===== config.mk =====
export PLATFORM = asap7
export DESIGN_NAME = exec_sched
export DESIGN_NICKNAME = d
export VERILOG_FILES = /design/src/rtl/exec_sched_pkg.sv /design/src/rtl/sched_fifo.sv /design/src/rtl/exec_sched.sv
export SDC_FILE = /design/constraint.sdc
export NUM_CORES = 1
export LEC_CHECK = 0
export BUFFER_PORTS_ARGS = -buffer_cell BUFx2_ASAP7_75t_R
export CORE_ASPECT_RATIO = 0.6
export CORE_UTILIZATION = 60
export CORNER = BC
export CTS_BUF_LIST = BUFx16f_ASAP7_75t_R
export DETAILED_ROUTE_END_ITERATION = 10
export PLACE_DENSITY = 0.82
export REMOVE_ABC_BUFFERS = 1
export SLEW_MARGIN = 20
export SYNTH_ARGS = -nofsm -noshare
export SYNTH_HDL_FRONTEND = slang
export SYNTH_HIERARCHICAL = 1
export SYNTH_MINIMUM_KEEP_SIZE = 0
export SYNTH_SLANG_ARGS = --single-unit

===== constraint.sdc =====
# times in ps, capacitances in fF
create_clock -name clk -period 300 [get_ports clk]
set_input_delay 30 -clock clk [delete_from_list [all_inputs] [get_ports clk]]
set_output_delay 30 -clock clk [all_outputs]
set_load 2 [all_outputs]

===== src/rtl/exec_sched_pkg.sv =====
// exec_sched_pkg
//   Shared types and constants for the action-execution scheduler.
//   Contents:
//     ADDR_W              width of primitive start / argument base addresses
//     SLOT_W              width of an executor slot index (up to 8 slots)
//     ex_sched_state_e    per-slot state encoding (IDLE/RUN/CPL/REL)
//     next_slot()         round-robin successor of a slot index
package exec_sched_pkg;

  localparam int ADDR_W = 32;
  localparam int SLOT_W = 3;

  typedef enum logic [1:0] {
    EX_SCHED_IDLE = 2'd0,
    EX_SCHED_RUN  = 2'd1,
    EX_SCHED_CPL  = 2'd2,
    EX_SCHED_REL  = 2'd3
  } ex_sched_state_e;

  // Slot after 'cur', wrapping to 0 at 'num'.
  function automatic logic [SLOT_W-1:0] next_slot(input logic [SLOT_W-1:0] cur,
                                                  input int unsigned       num);
    logic [SLOT_W:0] nxt;
    nxt = {1'b0, cur} + 4'd1;
    return (nxt >= 4'(num)) ? '0 : nxt[SLOT_W-1:0];
  endfunction

endpackage


===== src/rtl/sched_fifo.sv =====
// sched_fifo
//   Request buffer for exec_sched. Circular buffer with power-of-2 depth;
//   the head entry is read straight out of the storage registers.
//   Ports:
//     clk, rst          clock, synchronous active-high reset (empties the FIFO)
//     push, push_data   write request and data
//     pop               remove head entry (ignored when empty)
//     head_data         current head entry
//     full, empty       status, derived from the registered count
//     count             number of stored entries
//   A push while full is taken only when a pop happens in the same cycle.
module sched_fifo #(
  parameter int WIDTH = 8,
  parameter int DEPTH = 4
) (
  input  logic                     clk,
  input  logic                     rst,
  input  logic                     push,
  input  logic [WIDTH-1:0]         push_data,
  input  logic                     pop,
  output logic [WIDTH-1:0]         head_data,
  output logic                     full,
  output logic                     empty,
  output logic [$clog2(DEPTH):0]   count
);

  localparam int PTR_W = $clog2(DEPTH);
  localparam logic [PTR_W:0] FULL_CNT = DEPTH[PTR_W:0];

  logic [WIDTH-1:0] mem [DEPTH];
  logic [PTR_W-1:0] wr_ptr;
  logic [PTR_W-1:0] rd_ptr;
  logic [PTR_W:0]   count_q;
  logic             do_push;
  logic             do_pop;

  assign full      = (count_q == FULL_CNT);
  assign empty     = (count_q == '0);
  assign count     = count_q;
  assign head_data = mem[rd_ptr];

  assign do_pop  = pop & ~empty;
  assign do_push = push & (~full | do_pop);

  always_ff @(posedge clk) begin
    if (do_push) mem[wr_ptr] <= push_data;
  end

  always_ff @(posedge clk) begin
    if (rst) begin
      wr_ptr  <= '0;
      rd_ptr  <= '0;
      count_q <= '0;
    end else begin
      if (do_push) wr_ptr <= wr_ptr + PTR_W'(1);
      if (do_pop)  rd_ptr <= rd_ptr + PTR_W'(1);
      case ({do_push, do_pop})
        2'b10:   count_q <= count_q + (PTR_W+1)'(1);
        2'b01:   count_q <= count_q - (PTR_W+1)'(1);
        default: count_q <= count_q;
      endcase
    end
  end

endmodule


===== src/rtl/exec_sched.sv =====
// exec_sched
//   Dispatches action-execution requests (start address, argument base, tag)
//   from a request FIFO to NUM_EXEC executor slots, round-robin over free
//   slots, and runs each executor's start/done handshake. One completion is
//   reported per finished action.
//   Ports:
//     clk, rst                    clock, synchronous active-high reset
//     req_valid_i / req_ready_o   request handshake (ready = FIFO not full)
//     req_start_addr_i, req_args_i, req_tag_i   request payload
//     exe_start_o[k]              start level to executor k
//     exe_start_addr_o, exe_args_o  per-slot address/args, slot k = [32k+31:32k]
//     exe_done_i[k]               done level from executor k (may be sticky)
//     cpl_valid_o, cpl_tag_o, cpl_slot_o   one-cycle completion report
//     busy_o                      FIFO non-empty or any slot not idle
//   Optional build macro EXEC_SCHED_STATS_EN adds stat_disp_o, stat_cpl_o and
//   stat_stall_o (dispatches, completions, cycles with work queued but no free
//   slot), all wrapping 32-bit counters cleared by rst.
//
//   Slot states:
//     state | meaning
//     IDLE  | free, may be dispatched to
//     RUN   | start high, waiting for done (done ignored in the first cycle)
//     CPL   | done seen, start still high, waiting for the completion port
//     REL   | completion reported, start low, counting down the release time
module exec_sched
  import exec_sched_pkg::*;
#(
  parameter int NUM_EXEC       = 2,
  parameter int FIFO_DEPTH     = 4,
  parameter int TAG_W          = 8,
  parameter int RELEASE_CYCLES = 2
) (
  input  logic                       clk,
  input  logic                       rst,
  input  logic                       req_valid_i,
  output logic                       req_ready_o,
  input  logic [ADDR_W-1:0]          req_start_addr_i,
  input  logic [ADDR_W-1:0]          req_args_i,
  input  logic [TAG_W-1:0]           req_tag_i,
  output logic [NUM_EXEC-1:0]        exe_start_o,
  output logic [NUM_EXEC*ADDR_W-1:0] exe_start_addr_o,
  output logic [NUM_EXEC*ADDR_W-1:0] exe_args_o,
  input  logic [NUM_EXEC-1:0]        exe_done_i,
  output logic                       cpl_valid_o,
  output logic [TAG_W-1:0]           cpl_tag_o,
  output logic [SLOT_W-1:0]          cpl_slot_o,
  output logic                       busy_o
`ifdef EXEC_SCHED_STATS_EN
  ,
  output logic [31:0]                stat_disp_o,
  output logic [31:0]                stat_cpl_o,
  output logic [31:0]                stat_stall_o
`endif
);

  localparam int ENTRY_W = TAG_W + 2*ADDR_W;
  localparam int CNT_W   = $clog2(RELEASE_CYCLES + 1);
  localparam logic [CNT_W-1:0] REL_INIT = CNT_W'(RELEASE_CYCLES);

  // Request FIFO, entry = {tag, args, addr}
  logic                        fifo_push;
  logic                        fifo_full;
  logic                        fifo_empty;
  logic [ENTRY_W-1:0]          fifo_head;
  logic [$clog2(FIFO_DEPTH):0] fifo_count;
  logic [ADDR_W-1:0]           head_addr;
  logic [ADDR_W-1:0]           head_args;
  logic [TAG_W-1:0]            head_tag;

  // Slot state
  ex_sched_state_e   slot_state_q [NUM_EXEC];
  logic [CNT_W-1:0]  rel_cnt_q    [NUM_EXEC];
  logic [TAG_W-1:0]  slot_tag_q   [NUM_EXEC];
  logic [NUM_EXEC-1:0] first_run_q;
  logic [NUM_EXEC-1:0] slot_idle;
  logic [SLOT_W-1:0]   rr_q;

  // Dispatch / completion selection
  logic [7:0]        idle_pad;
  logic [SLOT_W:0]   cand;
  logic              disp_valid;
  logic [SLOT_W-1:0] disp_slot;
  logic              cpl_sel_valid;
  logic [SLOT_W-1:0] cpl_sel_slot;

  assign fifo_push   = req_valid_i & ~fifo_full;
  assign req_ready_o = ~fifo_full;

  sched_fifo #(
    .WIDTH (ENTRY_W),
    .DEPTH (FIFO_DEPTH)
  ) u_fifo (
    .clk       (clk),
    .rst       (rst),
    .push      (fifo_push),
    .push_data ({req_tag_i, req_args_i, req_start_addr_i}),
    .pop       (disp_valid),
    .head_data (fifo_head),
    .full      (fifo_full),
    .empty     (fifo_empty),
    .count     (fifo_count)
  );

  assign head_addr = fifo_head[ADDR_W-1:0];
  assign head_args = fifo_head[2*ADDR_W-1:ADDR_W];
  assign head_tag  = fifo_head[ENTRY_W-1:2*ADDR_W];

  always_comb begin
    slot_idle = '0;
    for (int k = 0; k < NUM_EXEC; k++) begin
      slot_idle[k] = (slot_state_q[k] == EX_SCHED_IDLE);
    end
  end

  assign busy_o = (fifo_count != '0) | ~(&slot_idle);

  // Round-robin: first idle slot at or after rr_q, modulo NUM_EXEC.
  // The idle vector is padded to 8 bits so a 3-bit slot index is always legal.
  always_comb begin
    disp_valid = 1'b0;
    disp_slot  = '0;
    cand       = '0;
    idle_pad   = '0;
    idle_pad[NUM_EXEC-1:0] = slot_idle;
    if (!fifo_empty) begin
      for (int i = 0; i < NUM_EXEC; i++) begin
        cand = {1'b0, rr_q} + 4'(i);
        if (cand >= 4'(NUM_EXEC)) cand = cand - 4'(NUM_EXEC);
        if (!disp_valid && idle_pad[cand[SLOT_W-1:0]]) begin
          disp_valid = 1'b1;
          disp_slot  = cand[SLOT_W-1:0];
        end
      end
    end
  end

  // Lowest-index CPL slot gets the completion port.
  always_comb begin
    cpl_sel_valid = 1'b0;
    cpl_sel_slot  = '0;
    for (int k = NUM_EXEC - 1; k >= 0; k--) begin
      if (slot_state_q[k] == EX_SCHED_CPL) begin
        cpl_sel_valid = 1'b1;
        cpl_sel_slot  = SLOT_W'(k);
      end
    end
  end

  always_ff @(posedge clk) begin
    if (rst) begin
      rr_q             <= '0;
      cpl_valid_o      <= 1'b0;
      cpl_tag_o        <= '0;
      cpl_slot_o       <= '0;
      exe_start_o      <= '0;
      exe_start_addr_o <= '0;
      exe_args_o       <= '0;
      first_run_q      <= '0;
      for (int k = 0; k < NUM_EXEC; k++) begin
        slot_state_q[k] <= EX_SCHED_IDLE;
        rel_cnt_q[k]    <= '0;
        slot_tag_q[k]   <= '0;
      end
    end else begin
      cpl_valid_o <= 1'b0;
      if (disp_valid) rr_q <= next_slot(disp_slot, NUM_EXEC);
      if (cpl_sel_valid) begin
        cpl_valid_o <= 1'b1;
        cpl_slot_o  <= cpl_sel_slot;
      end

      for (int k = 0; k < NUM_EXEC; k++) begin
        case (slot_state_q[k])
          EX_SCHED_IDLE: begin
            if (disp_valid && disp_slot == SLOT_W'(k)) begin
              slot_state_q[k]                   <= EX_SCHED_RUN;
              exe_start_o[k]                    <= 1'b1;
              first_run_q[k]                    <= 1'b1;
              slot_tag_q[k]                     <= head_tag;
              exe_start_addr_o[k*ADDR_W +: ADDR_W] <= head_addr;
              exe_args_o[k*ADDR_W +: ADDR_W]       <= head_args;
            end
          end
          EX_SCHED_RUN: begin
            // A done level left over from the previous action is still
            // visible in the cycle start rises, so that cycle is skipped.
            if (first_run_q[k]) begin
              first_run_q[k] <= 1'b0;
            end else if (exe_done_i[k]) begin
              slot_state_q[k] <= EX_SCHED_CPL;
            end
          end
          EX_SCHED_CPL: begin
            if (cpl_sel_valid && cpl_sel_slot == SLOT_W'(k)) begin
              slot_state_q[k] <= EX_SCHED_REL;
              exe_start_o[k]  <= 1'b0;
              rel_cnt_q[k]    <= REL_INIT;
              cpl_tag_o       <= slot_tag_q[k];
            end
          end
          EX_SCHED_REL: begin
            rel_cnt_q[k] <= rel_cnt_q[k] - CNT_W'(1);
            if (rel_cnt_q[k] == CNT_W'(1)) slot_state_q[k] <= EX_SCHED_IDLE;
          end
          default: slot_state_q[k] <= EX_SCHED_IDLE;
        endcase
      end
    end
  end

`ifdef EXEC_SCHED_STATS_EN
  always_ff @(posedge clk) begin
    if (rst) begin
      stat_disp_o  <= '0;
      stat_cpl_o   <= '0;
      stat_stall_o <= '0;
    end else begin
      if (disp_valid)    stat_disp_o <= stat_disp_o + 32'd1;
      if (cpl_sel_valid) stat_cpl_o  <= stat_cpl_o + 32'd1;
      if (!fifo_empty && slot_idle == '0) stat_stall_o <= stat_stall_o + 32'd1;
    end
  end
`endif

endmodule


; Word level (Yosys, flattened, before mapping)
; Memory sizes are Yosys's and may differ from the RTL's. A register that Yosys moved wholly into a read port is not among the register bits.
; Index checks and enable logic that the tools add are counted.
[totals]
output_inout_bits = 144
reg_bits = 154
mem_count = 4
mem_bits_rw = 312
inputBits = 77
[memory_table]
columns = memory, depth, word_bits, rd, rd_ports_with_merged_regs, write_ports, line
row1 = u_fifo.mem, 4, 72, 1, 1, 1, sched_fifo.sv:30  ; logic [WIDTH-1:0] mem [DEPTH];
row2 = slot_tag_q, 2, 8, 2, 0, 2, exec_sched.sv:73  ; logic [TAG_W-1:0] slot_tag_q [NUM_EXEC];
row3 = rel_cnt_q, 2, 2, 2, 0, 2, exec_sched.sv:72  ; logic [CNT_W-1:0] rel_cnt_q [NUM_EXEC];
row4 = slot_state_q, 2, 2, 2, 0, 2, exec_sched.sv:71  ; ex_sched_state_e slot_state_q [NUM_EXEC];
[op_classes]
bitwise_logic = 22
eq_ne = 17
muxes = 94
n_reduce_logical = 24
add_sub_neg = 10
magnitude_cmp = 5
[ops]
columns = operator, count
row1 = 1-bit two-way mux, 58
row2 = 8-bit two-way mux, 6
row3 = 2-bit two-way mux, 14
row4 = 3-bit two-way mux, 9
row5 = 1-bit OR, 16
row6 = 2-bit by 1-bit == test with 1-bit output (second input constant), 5
row7 = 2-bit == test (second input constant), 5
row8 = 2-bit AND reduction, 5
row9 = 2-bit nonzero test, 5
row10 = 3-bit logical NOT, 3
row11 = 3-bit by 1-bit adder with 4-bit output (second input constant), 2
row12 = 4-bit by 2-bit greater-or-equal comparator with 1-bit output (second input constant), 2
row13 = 3-bit by 4-bit less-than comparator with 1-bit output (second input constant), 2
row14 = 2-bit by 1-bit inequality test with 1-bit output (second input constant), 4
row15 = 1-bit one-hot mux with 2 select lines, 4
row16 = 1-bit binary-select mux with 3-bit select, 2
row17 = 3-bit by 1-bit == test with 1-bit output (second input constant), 2
row18 = 3-bit one-hot mux with 2 select lines, 1
row19 = 3-bit AND reduction, 2
row20 = 3-bit by 2-bit subtractor with 3-bit output (second input constant), 2
row21 = 1-bit logical AND, 5
row22 = 2-bit by 1-bit adder with 2-bit output (second input constant), 2
row23 = 2-bit logical NOT, 2
row24 = 2-bit by 1-bit subtractor with 2-bit output (second input constant), 2
row25 = other kinds (8), 12

; Depth between registers and ports, before layout
; Gate-level depths: netlist of the first run.
[depth]
word_depth = 21
depth_mapped = 11
ltp_nobuf = 8

; Hierarchy
; Netlist of the first run, hierarchy kept.
[by_module_without_submodules]
columns = mod, seq_area_each_um2, instances, area_each_um2, cells_each
row1 = sched_fifo, 86.605, 1, 204.907, 1660
row2 = exec_sched, 48.697, 1, 101.112, 751

; Worst setup path before layout of the first run
; No wires, ideal clock.
[synth_path]
kind = flip-flop to flip-flop
from = register u_fifo.count_q[2], in the netlist u_fifo/count[2]
to = memory u_fifo/mem[3][10] in the netlist's numbering
stages_incl_launch_ff = 10
t_arrival_ps = 228.8
required_ps = 285.0
path_buffers = 3
setup_ps = 15.0
path_slack_ps = 56.2
cell_sequence = DFFHQNx1 -> BUFx2 -> AND3x1 -> AOI21x1 -> INVx1 -> AND4x1 -> BUFx2 -> BUFx2 -> OR4x1 -> OA21x2
[synth_between]
elab_chain_cells = 7
word_cells_on_any_way = 11
classes_between = 1 x eq/ne / 3 x mux / 6 x bitwise / 1 x reduce/logical
[synth_rtl]
columns = element, line
row1 = start: declaration, sched_fifo.sv:33  ; logic [PTR_W:0] count_q;
row2 = start signal: assignment, sched_fifo.sv:58  ; 2'b10: count_q <= count_q + (PTR_W+1)'(1);
row3 = start signal: assignment, sched_fifo.sv:59  ; 2'b01: count_q <= count_q - (PTR_W+1)'(1);
row4 = start signal: assignment, sched_fifo.sv:60  ; default: count_q <= count_q;
row5 = 3-bit logical NOT, sched_fifo.sv:38  ; assign empty = (count_q == '0);
row6 = net fifo_empty, exec_sched.sv:63  ; logic fifo_empty;
row7 = 1-bit two-way mux, exec_sched.sv:125  ; if (!fifo_empty) begin
row8 = net disp_valid, exec_sched.sv:81  ; logic disp_valid;
row9 = 1-bit bitwise AND, sched_fifo.sv:42  ; assign do_pop = pop & ~empty;
row10 = 1-bit OR, sched_fifo.sv:43  ; assign do_push = push & (~full | do_pop);
row11 = 1-bit bitwise AND, sched_fifo.sv:43
row12 = 1-bit two-way mux, sched_fifo.sv:46  ; if (do_push) mem[wr_ptr] <= push_data;
row13 = 1-bit two-way mux (not written as such), sched_fifo.sv:46
row14 = end: declaration, sched_fifo.sv:30
; The timed path passes the listed nets, and every way through them passes these cells.

; Worst setup path in the final report of the first run
[layout_path]
from = register u_fifo.count_q[2], in the netlist u_fifo/count[2]
to = memory u_fifo/mem[1][56] in the netlist's numbering
; Same word-level chain as after synthesis.

==> flow_summary.toml, run 1 <==
[outcome]
status = "finished clean"

[place]
dp_hpwl_mm = 3.980
placedCellCount = 2631
gp_congestion = 0.5659
dpl-instance-area_um2 = 314.4
io_buffers = 218

[synthesis]
synth.distinct_cells = 38
synth_top_cell_by_area = "DFFHQNx1"
synth.top_cells.by_count = "DFFHQNx1, INVx1, AO21x1, NAND2x1, OA211x2"
netlist_area_um2 = 306.0
post_synth_main_area_contributors = "DFFHQNx1, AO21x1, OA211x2"
async_flop_share_pct = 0
seq_area_frac_synth_pct = 44.21
yosysWarnings = 33
synth_top_area_share_pct = 44.21
postSynthCellCount = 2411
synth_most_common_cell = "DFFHQNx1"
avgSynthCellArea_um2 = 0.1269
ys.flop_type = "DFFHQNx1"
ys_seq_elements = 464

[drt]
drc = 0
drt_iter0_markers = 697
drt-wirelength-per-cell_um = 2.310
drt-total-wl_mm = 6.514
via_per_inst = 7.897
first_pass_iters = 4
postRouteAntennaNets = 0
vias = 22269

[global_routing]
grt.total_usage_pct = 12.43
grt_max_degree = 116
grt_pass1_vias = 20221
grt_pass1_wl_mm = 10.15
grt.overflow.total = 0

[sta]
setup_violations = 0
setup_tns_ps = 0
relSlewSlack_pct = 46.76
tightestPinTransition_ps = 170.4
finalHoldViolCount = 0
rsz0062_at_grt = "false"
skew_ps = 9.378
max_freq_ghz = 3.420
period_needed_ps = 292.4
post-route-period-util_pct = 97.47
slew_viol_final = 0

[cts]
clk_root_buffer_cell = "BUFx16f"
clock-sinks = 464
cts_buffers = 22
cts_max_level = 1
tritoncts = "done"
cts_buffer_depth = 3
clk_latency_ps = 63
clkSlewWorstSetupHoldPaths_ps = 23

[worst_hold_path]
hold_path.class = "input pin to flip-flop"

[finish]
final_nets = 2720
layout-drive-gt1-share_pct = 30.46
area_delta_synth_final_pct = 9.233
stdcell_area_um2 = 334.3
final_cell_count_no_fill = 2820
num_antenna_cells = 0

[critical_path]
required_ps = 354
slowest_delay_ps = 41
worstPathMaxFanout = 84
arrival_ps = 347
crit_chain = "AND3x2 > AOI21x1 > OR4x2 > BUFx24 > BUFx16f > AND4x1 > AO21x1"
start_kind = "flip-flop"
cpMaxStageDelayCell = "OR4x2"
crit_buf_inv = 2
end_kind = "flip-flop"
crit_type = "flip-flop to flip-flop"
path_delay_family = "simple AND/OR/NAND/NOR gates"

[floorplanning]
die_area_um2 = 607.3
io_pins = 221
die_w_um = 31.16
start_util_pct = 60.84
rows = 64
die_y_um = 19.49
core_um2 = 503.0

[power_and_ir_drop]
irDropWorstVdd_v = 0.008444
p_leak_uw = 0.1997
power_density_mw_per_mm2 = 21900

[run]
maxCapViolations = 0
-- per-layer routing --
| metal | wire length, µm | global-route usage [%] | up-vias |
|---|---|---|---|
| M4 | 751 | 2.231 | 210 |
| M1 | - | - | 8539 |
| M2 | 2422 | 30.73 | 11880 |
| M6 | 1 | 0 | 2 |
| M7 | 2 | 0 | - |
| M3 | 3139 | 25.31 | 1634 |
| M5 | 197 | 2.159 | 4 |
-- logic make-up (layout without fill, tap and decap cells) --
family	after synthesis	after routing	share of synthesized area [%]
AO/OA/AOI/OAI	846	846	28.60
XOR/XNOR	2	2	0.1048
buffers and inverters	599	846	12.00
flip-flops	464	464	44.21
other	1	2	0.01429
AND/OR/NAND/NOR	499	499	15.07
-- area by class of cell --
| class | instances | area, µm² |
|---|---|---|
| Clock buffer | 23 | 7.377 |
| Clock inverter | 17 | 1.371 |
| Fill cell | 2488 | 168.7 |
| Inverter | 376 | 16.52 |
| Multi-Input combinational cell | 1347 | 134.1 |
| Sequential cell | 464 | 135.4 |
| Tap cell | 161 | 4.695 |
| Tie cell | 2 | 0.08748 |
| Timing Repair Buffer | 430 | 34.72 |
-- cell usage in the layout (no fill, tap or decap), types with 2 or more instances in the layout --
master,netlist,routed
AO21x1,359,359
AOI21x1,164,164
OAI21x1,2,2
BUFx2,152,363
OR2x2,2,2
NAND2x2,1,2
OR3x1,13,12
OR4x1,76,75
INVx2,3,13
INVx3,0,6
OA21x2,77,77
NOR2x1,77,77
DFFHQNx3,0,2
AO21x2,10,10
INVx1,373,373
TIELOx1,1,2
AND3x2,0,4
OA211x2,220,220
BUFx3,43,34
DFFHQNx1,464,461
AND3x1,19,15
NAND2x1,223,222
BUFx6f,13,31
AND2x2,9,9
AO221x1,9,9
BUFx16f,0,24
AND4x1,74,73
-- timing repair --
item,in CTS,in global routing
setup buffers,0,3
setup endpoints to repair,0,55
endpoints found under the hold margin,217,0
hold buffers,145,0
gates resized for setup,0,1
-- worst min-delay path, delay by kind of cell --
| family | cells | cell delay (ps) |
|---|---|---|
| and+or+nand+nor | 1 | 12 |
| buffers and inverters | 2 | 25 |
| AOI/OAI and AO/OA | 1 | 12 |
-- through the flow --
stage / power, µW / hold slack (ps) / worst slack (ps) / utilization, %
4_1_cts: 7315 / 0.4902 / 45.62 / 66.34
3_5_place_dp: 5787 / 37.36 / 43.28 / 62.50
2_1_floorplan: 5515 / 24.73 / -685.8 / -
5_1_grt: 7498 / 0.9877 / 4.222 / 66.46
3_3_place_gp: 5741 / 36.18 / 44.63 / 62.50
6_report: 7321 / 1.034 / 7.578 / 66.46
-- power by group --
part           total (µW)  internal, µW  switching [µW]
Sequential           3770          3370             401
Combinational        2000          1050             944
Clock                1560           728             829
Total                7320          5150            2170
-- sequential cells by signal, summed over array words and instances (netlist names), named ones only --
signal and cells:
exe_start_addr_o 64, cpl_tag_o 8, u_fifo/wr_ptr 2, slot_state_q 4
u_fifo/rd_ptr 2, exe_start_o 2, first_run_q 2, rel_cnt_q 4
rr_q 1, cpl_valid_o 1, slot_tag_q 16, exe_args_o 64
u_fifo/count 3, u_fifo/mem 288, cpl_slot_o 1
-- final timing paths --
| check | endpoint | from | depth (start not counted) | slack (ps) |
|---|---|---|---|---|
| worst min-delay path | u_fifo/mem[1][45] | req_args_i[13] | 4 | 1 |
| worst min register to register | cpl_slot_o[0] | cpl_slot_o[0] | 1 | 37 |
| worst max-delay path | u_fifo/mem[1][56] | u_fifo/count[2] | 7 | 8 |
| worst max register to register | u_fifo/mem[1][56] | u_fifo/count[2] | 7 | 8 |
No activity file was read; power rests on OpenSTA's default activity.
==> run 2, diff against run 1 <==
CORE_UTILIZATION = 55   (was 60)
PLACE_DENSITY = 0.76   (was 0.82)
==> flow_summary.toml, run 2 (synthesized netlist as in run 1, its figures left out) <==
[outcome]
status = "finished clean"

[critical_path]
required_ps = 354
path_delay_family = "simple AND/OR/NAND/NOR gates"
ff2ff_path_depth = 6
crit_type = "flip-flop to flip-flop"
arrival_ps = 329
crit_chain = "AND3x1 > AOI21x1 > OR4x2 > BUFx6f > AND4x1 > AO21x1"
end_kind = "flip-flop"
start_kind = "flip-flop"
slowest_delay_ps = 49
worst-path-stages = 6
worstPathMaxFanout = 49
crit_buf_inv = 1
cpMaxStageDelayCell = "OR4x2"

[floorplanning]
rows = 67
die_w_um = 32.45
start_util_pct = 55.64
die_y_um = 20.27
core_um2 = 550.0
die_area_um2 = 657.8
io_pins = 221

[finish]
top_register = "u_fifo/mem"
n_fill_cell = 2865
stdcell_area_um2 = 333.6
final_cell_mix = "DFFHQNx1, INVx1, BUFx2, AO21x1, NAND2x1"
top_regs = "u_fifo/mem x288, exe_args_o x64, exe_start_addr_o x64"
num_antenna_cells = 0
final_nets = 2710
mostFrequentLayoutCell = "DFFHQNx1"
area_delta_synth_final_pct = 9.009
multi_input_area_um2 = 134.1
regArea_um2 = 135.4
layout-drive-gt1-share_pct = 30.07
largest_reg_flops = 288

[power_and_ir_drop]
p_switching_uw = 2151
pwr-share-seq_pct = 51.5
p_leak_uw = 0.1975
comb_power_share_pct = 27.2
p_clk_share_pct = 21.4
power_density_mw_per_mm2 = 21950
irDropWorstVdd_v = 0.009087
finalPower_uw = 7322
intPower_uw = 5171
p_sw_share_pct = 29.38

[drt]
first_pass_iters = 4
drt_iter0_markers = 558
via_per_inst = 7.818
wl_m4_um = 654
wl_m3_mm = 3.125
drt-wirelength-per-cell_um = 2.314
drc = 0
drt-m2-wl_mm = 2.516
postRouteAntennaNets = 0
vias = 22008
drt-total-wl_mm = 6.515

[global_routing]
grt_max_degree = 143
grt.total_usage_pct = 11.61
m4_usage_pct = 2.055
grt_pass1_wl_mm = 10.18
busiest_layer = "M2"
use_m3_pct = 23.45
grt.overflow.total = 0
grtUsagem2_pct = 28.69
grt_pass1_vias = 20458

[cts]
cts_setup_buffers = 0
clkSlewWorstSetupHoldPaths_ps = 24
clk_latency_ps = 60
cts_buffer_depth = 3
clock-sinks = 464
cts.repair.resized = 0
tritoncts = "done"
cts_max_level = 1
clk_root_buffer_cell = "BUFx16f"
cts_buffers = 23

[worst_hold_path]
hold_path.class = "input pin to flip-flop"
min_path_cells = 4

[run]
maxCapViolations = 0

[place]
gp_congestion = 0.5557
io_buffers = 218
dpl-instance-area_um2 = 314.2
dp_hpwl_mm = 3.908

[sta]
hold_ws_ps = 3.078
max_freq_ghz = 3.627
period_needed_ps = 275.7
skew_ps = 7.183
slew_viol_final = 0
tightestPinTransition_ps = 200.5
post-route-period-util_pct = 91.90
rsz0062_at_grt = "false"
finalHoldViolCount = 0
setup_tns_ps = 0
setup_violations = 0
relSlewSlack_pct = 37.35
==> run 2: changes by cell type in the layout (fill, tap and decap cells not counted) <==
cell / change
AND3x1: +1
AND3x2: -1
BUFx24: +2
BUFx3: -4
BUFx6f: -8
CKINVDCx11: -1
CKINVDCx6p67: +1
INVx1: +1
INVx2: +2
INVx3: -5
==> run 2: layout make-up <==
cell class	count	share of cell area, %
inverter	376	4.952
tie	2	0.02622
sequential	464	40.58
multi-input combinational	1347	40.21
timing repair buffer	419	10.12
clock inverter	15	0.3409
clock buffer	24	2.308
tap	168	1.469
==> run 2: worst min-delay path, cell delays in order <==
cell and delay [ps]:
BUFx2 10, BUFx2 14, AND4x1 12, AO21x1 12
==> run 2: through the flow <==
step | util [%] | setup slack, ps | cells
floorplan | - | -685.8 | 2189
global placement | 57.13 | 50.55 | 2631
detailed placement | 57.13 | 49.41 | 2631
CTS | 60.66 | 50.12 | 2815
global route | 60.66 | 30.79 | 2815
finish | 60.66 | 24.31 | 2815
==> run 2: power by group through the flow <==
| stage | logic (µW) | clock network (µW) | registers, µW |
|---|---|---|---|
| floorplan | 1670 | 0 | 3840 |
| global placement | 1900 | 0 | 3840 |
| detailed placement | 1930 | 0 | 3850 |
| CTS | 1990 | 1570 | 3770 |
| global route | 2080 | 1630 | 3800 |
| finish | 1990 | 1560 | 3770 |
==> run 2: timing repair <==
| item | CTS | global route |
|---|---|---|
| endpoints found under the setup margin | 0 | 0 |
| hold buffers | 145 | 0 |
| hold endpoints to repair | 219 | 0 |
==> run 2: metal layers <==
layer	share of wire (%)	vias up
M7	0	-
M6	0	0
M5	3.4	0
M4	10	211
M3	48	1490
M2	39	11790
M1	-	8517
==> run 2: worst paths after layout <==
path                        startpoint           endpoint  slack (ps)
hold / removal    req_start_addr_i[29]  u_fifo/mem[1][29]           3
setup / recovery       u_fifo/count[2]   u_fifo/mem[1][7]          24
setup reg to reg       u_fifo/count[2]   u_fifo/mem[1][7]          24
hold reg to reg         exe_start_o[0]     exe_start_o[0]          37
==> run 3, diff against run 2 <==
REMOVE_ABC_BUFFERS = default   (was 1)
SKIP_LAST_GASP = 1   (was default)
==> flow_summary.toml, run 3 (synthesized netlist as in run 1, its figures left out) <==
[drt]
drt-wirelength-per-cell_um = 2.410
postRouteAntennaNets = 0
drt-total-wl_mm = 6.832
wl_m4_um = 772
drc = 0
first_pass_iters = 6
drt-m2-wl_mm = 2.675
via_per_inst = 7.884
vias = 22351
wl_m3_mm = 3.175
drt_iter0_markers = 585

[global_routing]
grt_pass1_wl_mm = 10.58
grt.total_usage_pct = 12.22
grt.overflow.total = 0
grt_pass1_vias = 20492
grt_max_degree = 146

[critical_path]
worstPathMaxFanout = 85
end_kind = "flip-flop"
crit_chain = "AND3x2 > AOI21x1 > OR4x2 > BUFx24 > AND4x1 > AO21x1"
cpMaxStageDelayCell = "DFFHQNx1"
crit_buf_inv = 1
slowest_delay_ps = 48
path_delay_family = "simple AND/OR/NAND/NOR gates"
crit_type = "flip-flop to flip-flop"
required_ps = 355
start_kind = "flip-flop"
rrSetupSlack_ps = -47
arrival_ps = 402

[cts]
clk_root_buffer_cell = "BUFx16f"
clock-sinks = 464
clk_latency_ps = 62
clkSlewWorstSetupHoldPaths_ps = 17
cts_buffer_depth = 3
cts_max_level = 1
cts_setup_buffers = 0
cts_buffers = 22
tritoncts = "done"

[place]
dp_slack_ps = 32.35
dp_hpwl_mm = 4.308
gp_congestion = 0.5639
placedCellCount = 2650
io_buffers = 218

[sta]
period_needed_ps = 347.1
tightestPinTransition_ps = 328.9
skew_ps = 8.388
hold_ws_ps = 4.413
post-route-period-util_pct = 115.7
slew_viol_final = 12
finalHoldViolCount = 0
rsz0062_at_grt = "false"
setup_violations = 63
relSlewSlack_pct = -2.784
max_freq_ghz = 2.881
setup_slack_ps = -47.05

[floorplanning]
die_y_um = 20.27
rows = 67
die_area_um2 = 657.8
io_pins = 221
die_w_um = 32.45
core_um2 = 550.0
start_util_pct = 55.64

[finish]
regArea_um2 = 135.4
final_nets = 2732
top_regs = "u_fifo/mem x288, exe_args_o x64, exe_start_addr_o x64"
final_cell_count_no_fill = 2835
num_antenna_cells = 0
top_register = "u_fifo/mem"
area_delta_synth_final_pct = 9.676
multi_input_area_um2 = 134.1
layout-drive-gt1-share_pct = 30.60
utilization_pct = 61.03
n_fill_cell = 2769
final_cell_mix = "DFFHQNx1, INVx1, BUFx2, AO21x1, NAND2x1"
mostFrequentLayoutCell = "DFFHQNx1"
largest_reg_flops = 288

[worst_hold_path]
hold_path.class = "input pin to flip-flop"

[power_and_ir_drop]
p_leak_uw = 0.2010
power_density_mw_per_mm2 = 21960
irDropWorstVdd_v = 0.007234

[run]
maxCapViolations = 0

[outcome]
violations = "max-slew violations, negative setup slack"
status = "complete, but fails checks"
run 3: cell count changes in the layout (fill, tap and decap cells not counted):
cell / before / now
AND3x1: 16 / 15
AND3x2: 3 / 4
BUFx2: 363 / 367
BUFx16f: 24 / 25
BUFx6f: 23 / 27
CKINVDCx6p67: 1 / 0
INVx1: 374 / 375
BUFx3: 30 / 45
INVx2: 15 / 7
INVx3: 1 / 5
run 3: timing repair:
item / 4_1_cts / 5_1_grt
endpoints found under the hold margin: 218 / 1
setup endpoints to repair: 0 / 20
hold buffers: 148 / 1
resized for setup: 0 / 1
run 3: final cells by class:
| type | instances | share of cell area, % |
|---|---|---|
| repair buffers | 442 | 10.71 |
| tie cells | 2 | 0.02606 |
| multi-input cells | 1347 | 39.97 |
| inverters | 376 | 4.917 |
| clock inverters | 11 | 0.1998 |
| well taps | 168 | 1.460 |
| clock buffers | 25 | 2.389 |
| flip-flops and latches | 464 | 40.33 |
run 3: worst register-to-register path: stages (launching register included):
cell and delay [ps]:
DFFHQNx1 48, AND3x2 34, AOI21x1 21, OR4x2 47, BUFx24 29, AND4x1 146
AO21x1 17
run 3: where the power goes:
part           internal, µW  switching, µW  total, µW
registers              3370            400       3770
logic                  1060            955       2010
clock network           774            813       1590
total                  5200           2170       7370
run 3: stage by stage:
| step | TNS, ps | power (µW) | area (µm²) |
|---|---|---|---|
| 2_1_floorplan | 0 | 5502 | 306.1 |
| 3_3_place_gp | 0 | 5767 | 316.1 |
| 3_5_place_dp | 0 | 5804 | 316.1 |
| 4_1_cts | 0 | 7369 | 335.5 |
| 5_1_grt | 0 | 7559 | 335.6 |
| 6_report | -1682 | 7370 | 335.6 |
run 3: worst paths after layout:
check / endpoint / from / depth (start not counted)
min: first_run_q[1] / rst / 3
min reg2reg: cpl_slot_o[0] / cpl_slot_o[0] / 1
max reg2reg: u_fifo/mem[1][38] / u_fifo/count[2] / 6
max: u_fifo/mem[1][38] / u_fifo/count[2] / 6
run 3: layer usage:
layer	share of wire, %	GRT usage (%)	vias up
M2	39	30.66	12033
M1	-	-	8559
M5	3.0	2.133	0
M3	46	24.08	1539
M6	0	0	0
M7	0	0	-
M4	11	2.671	220
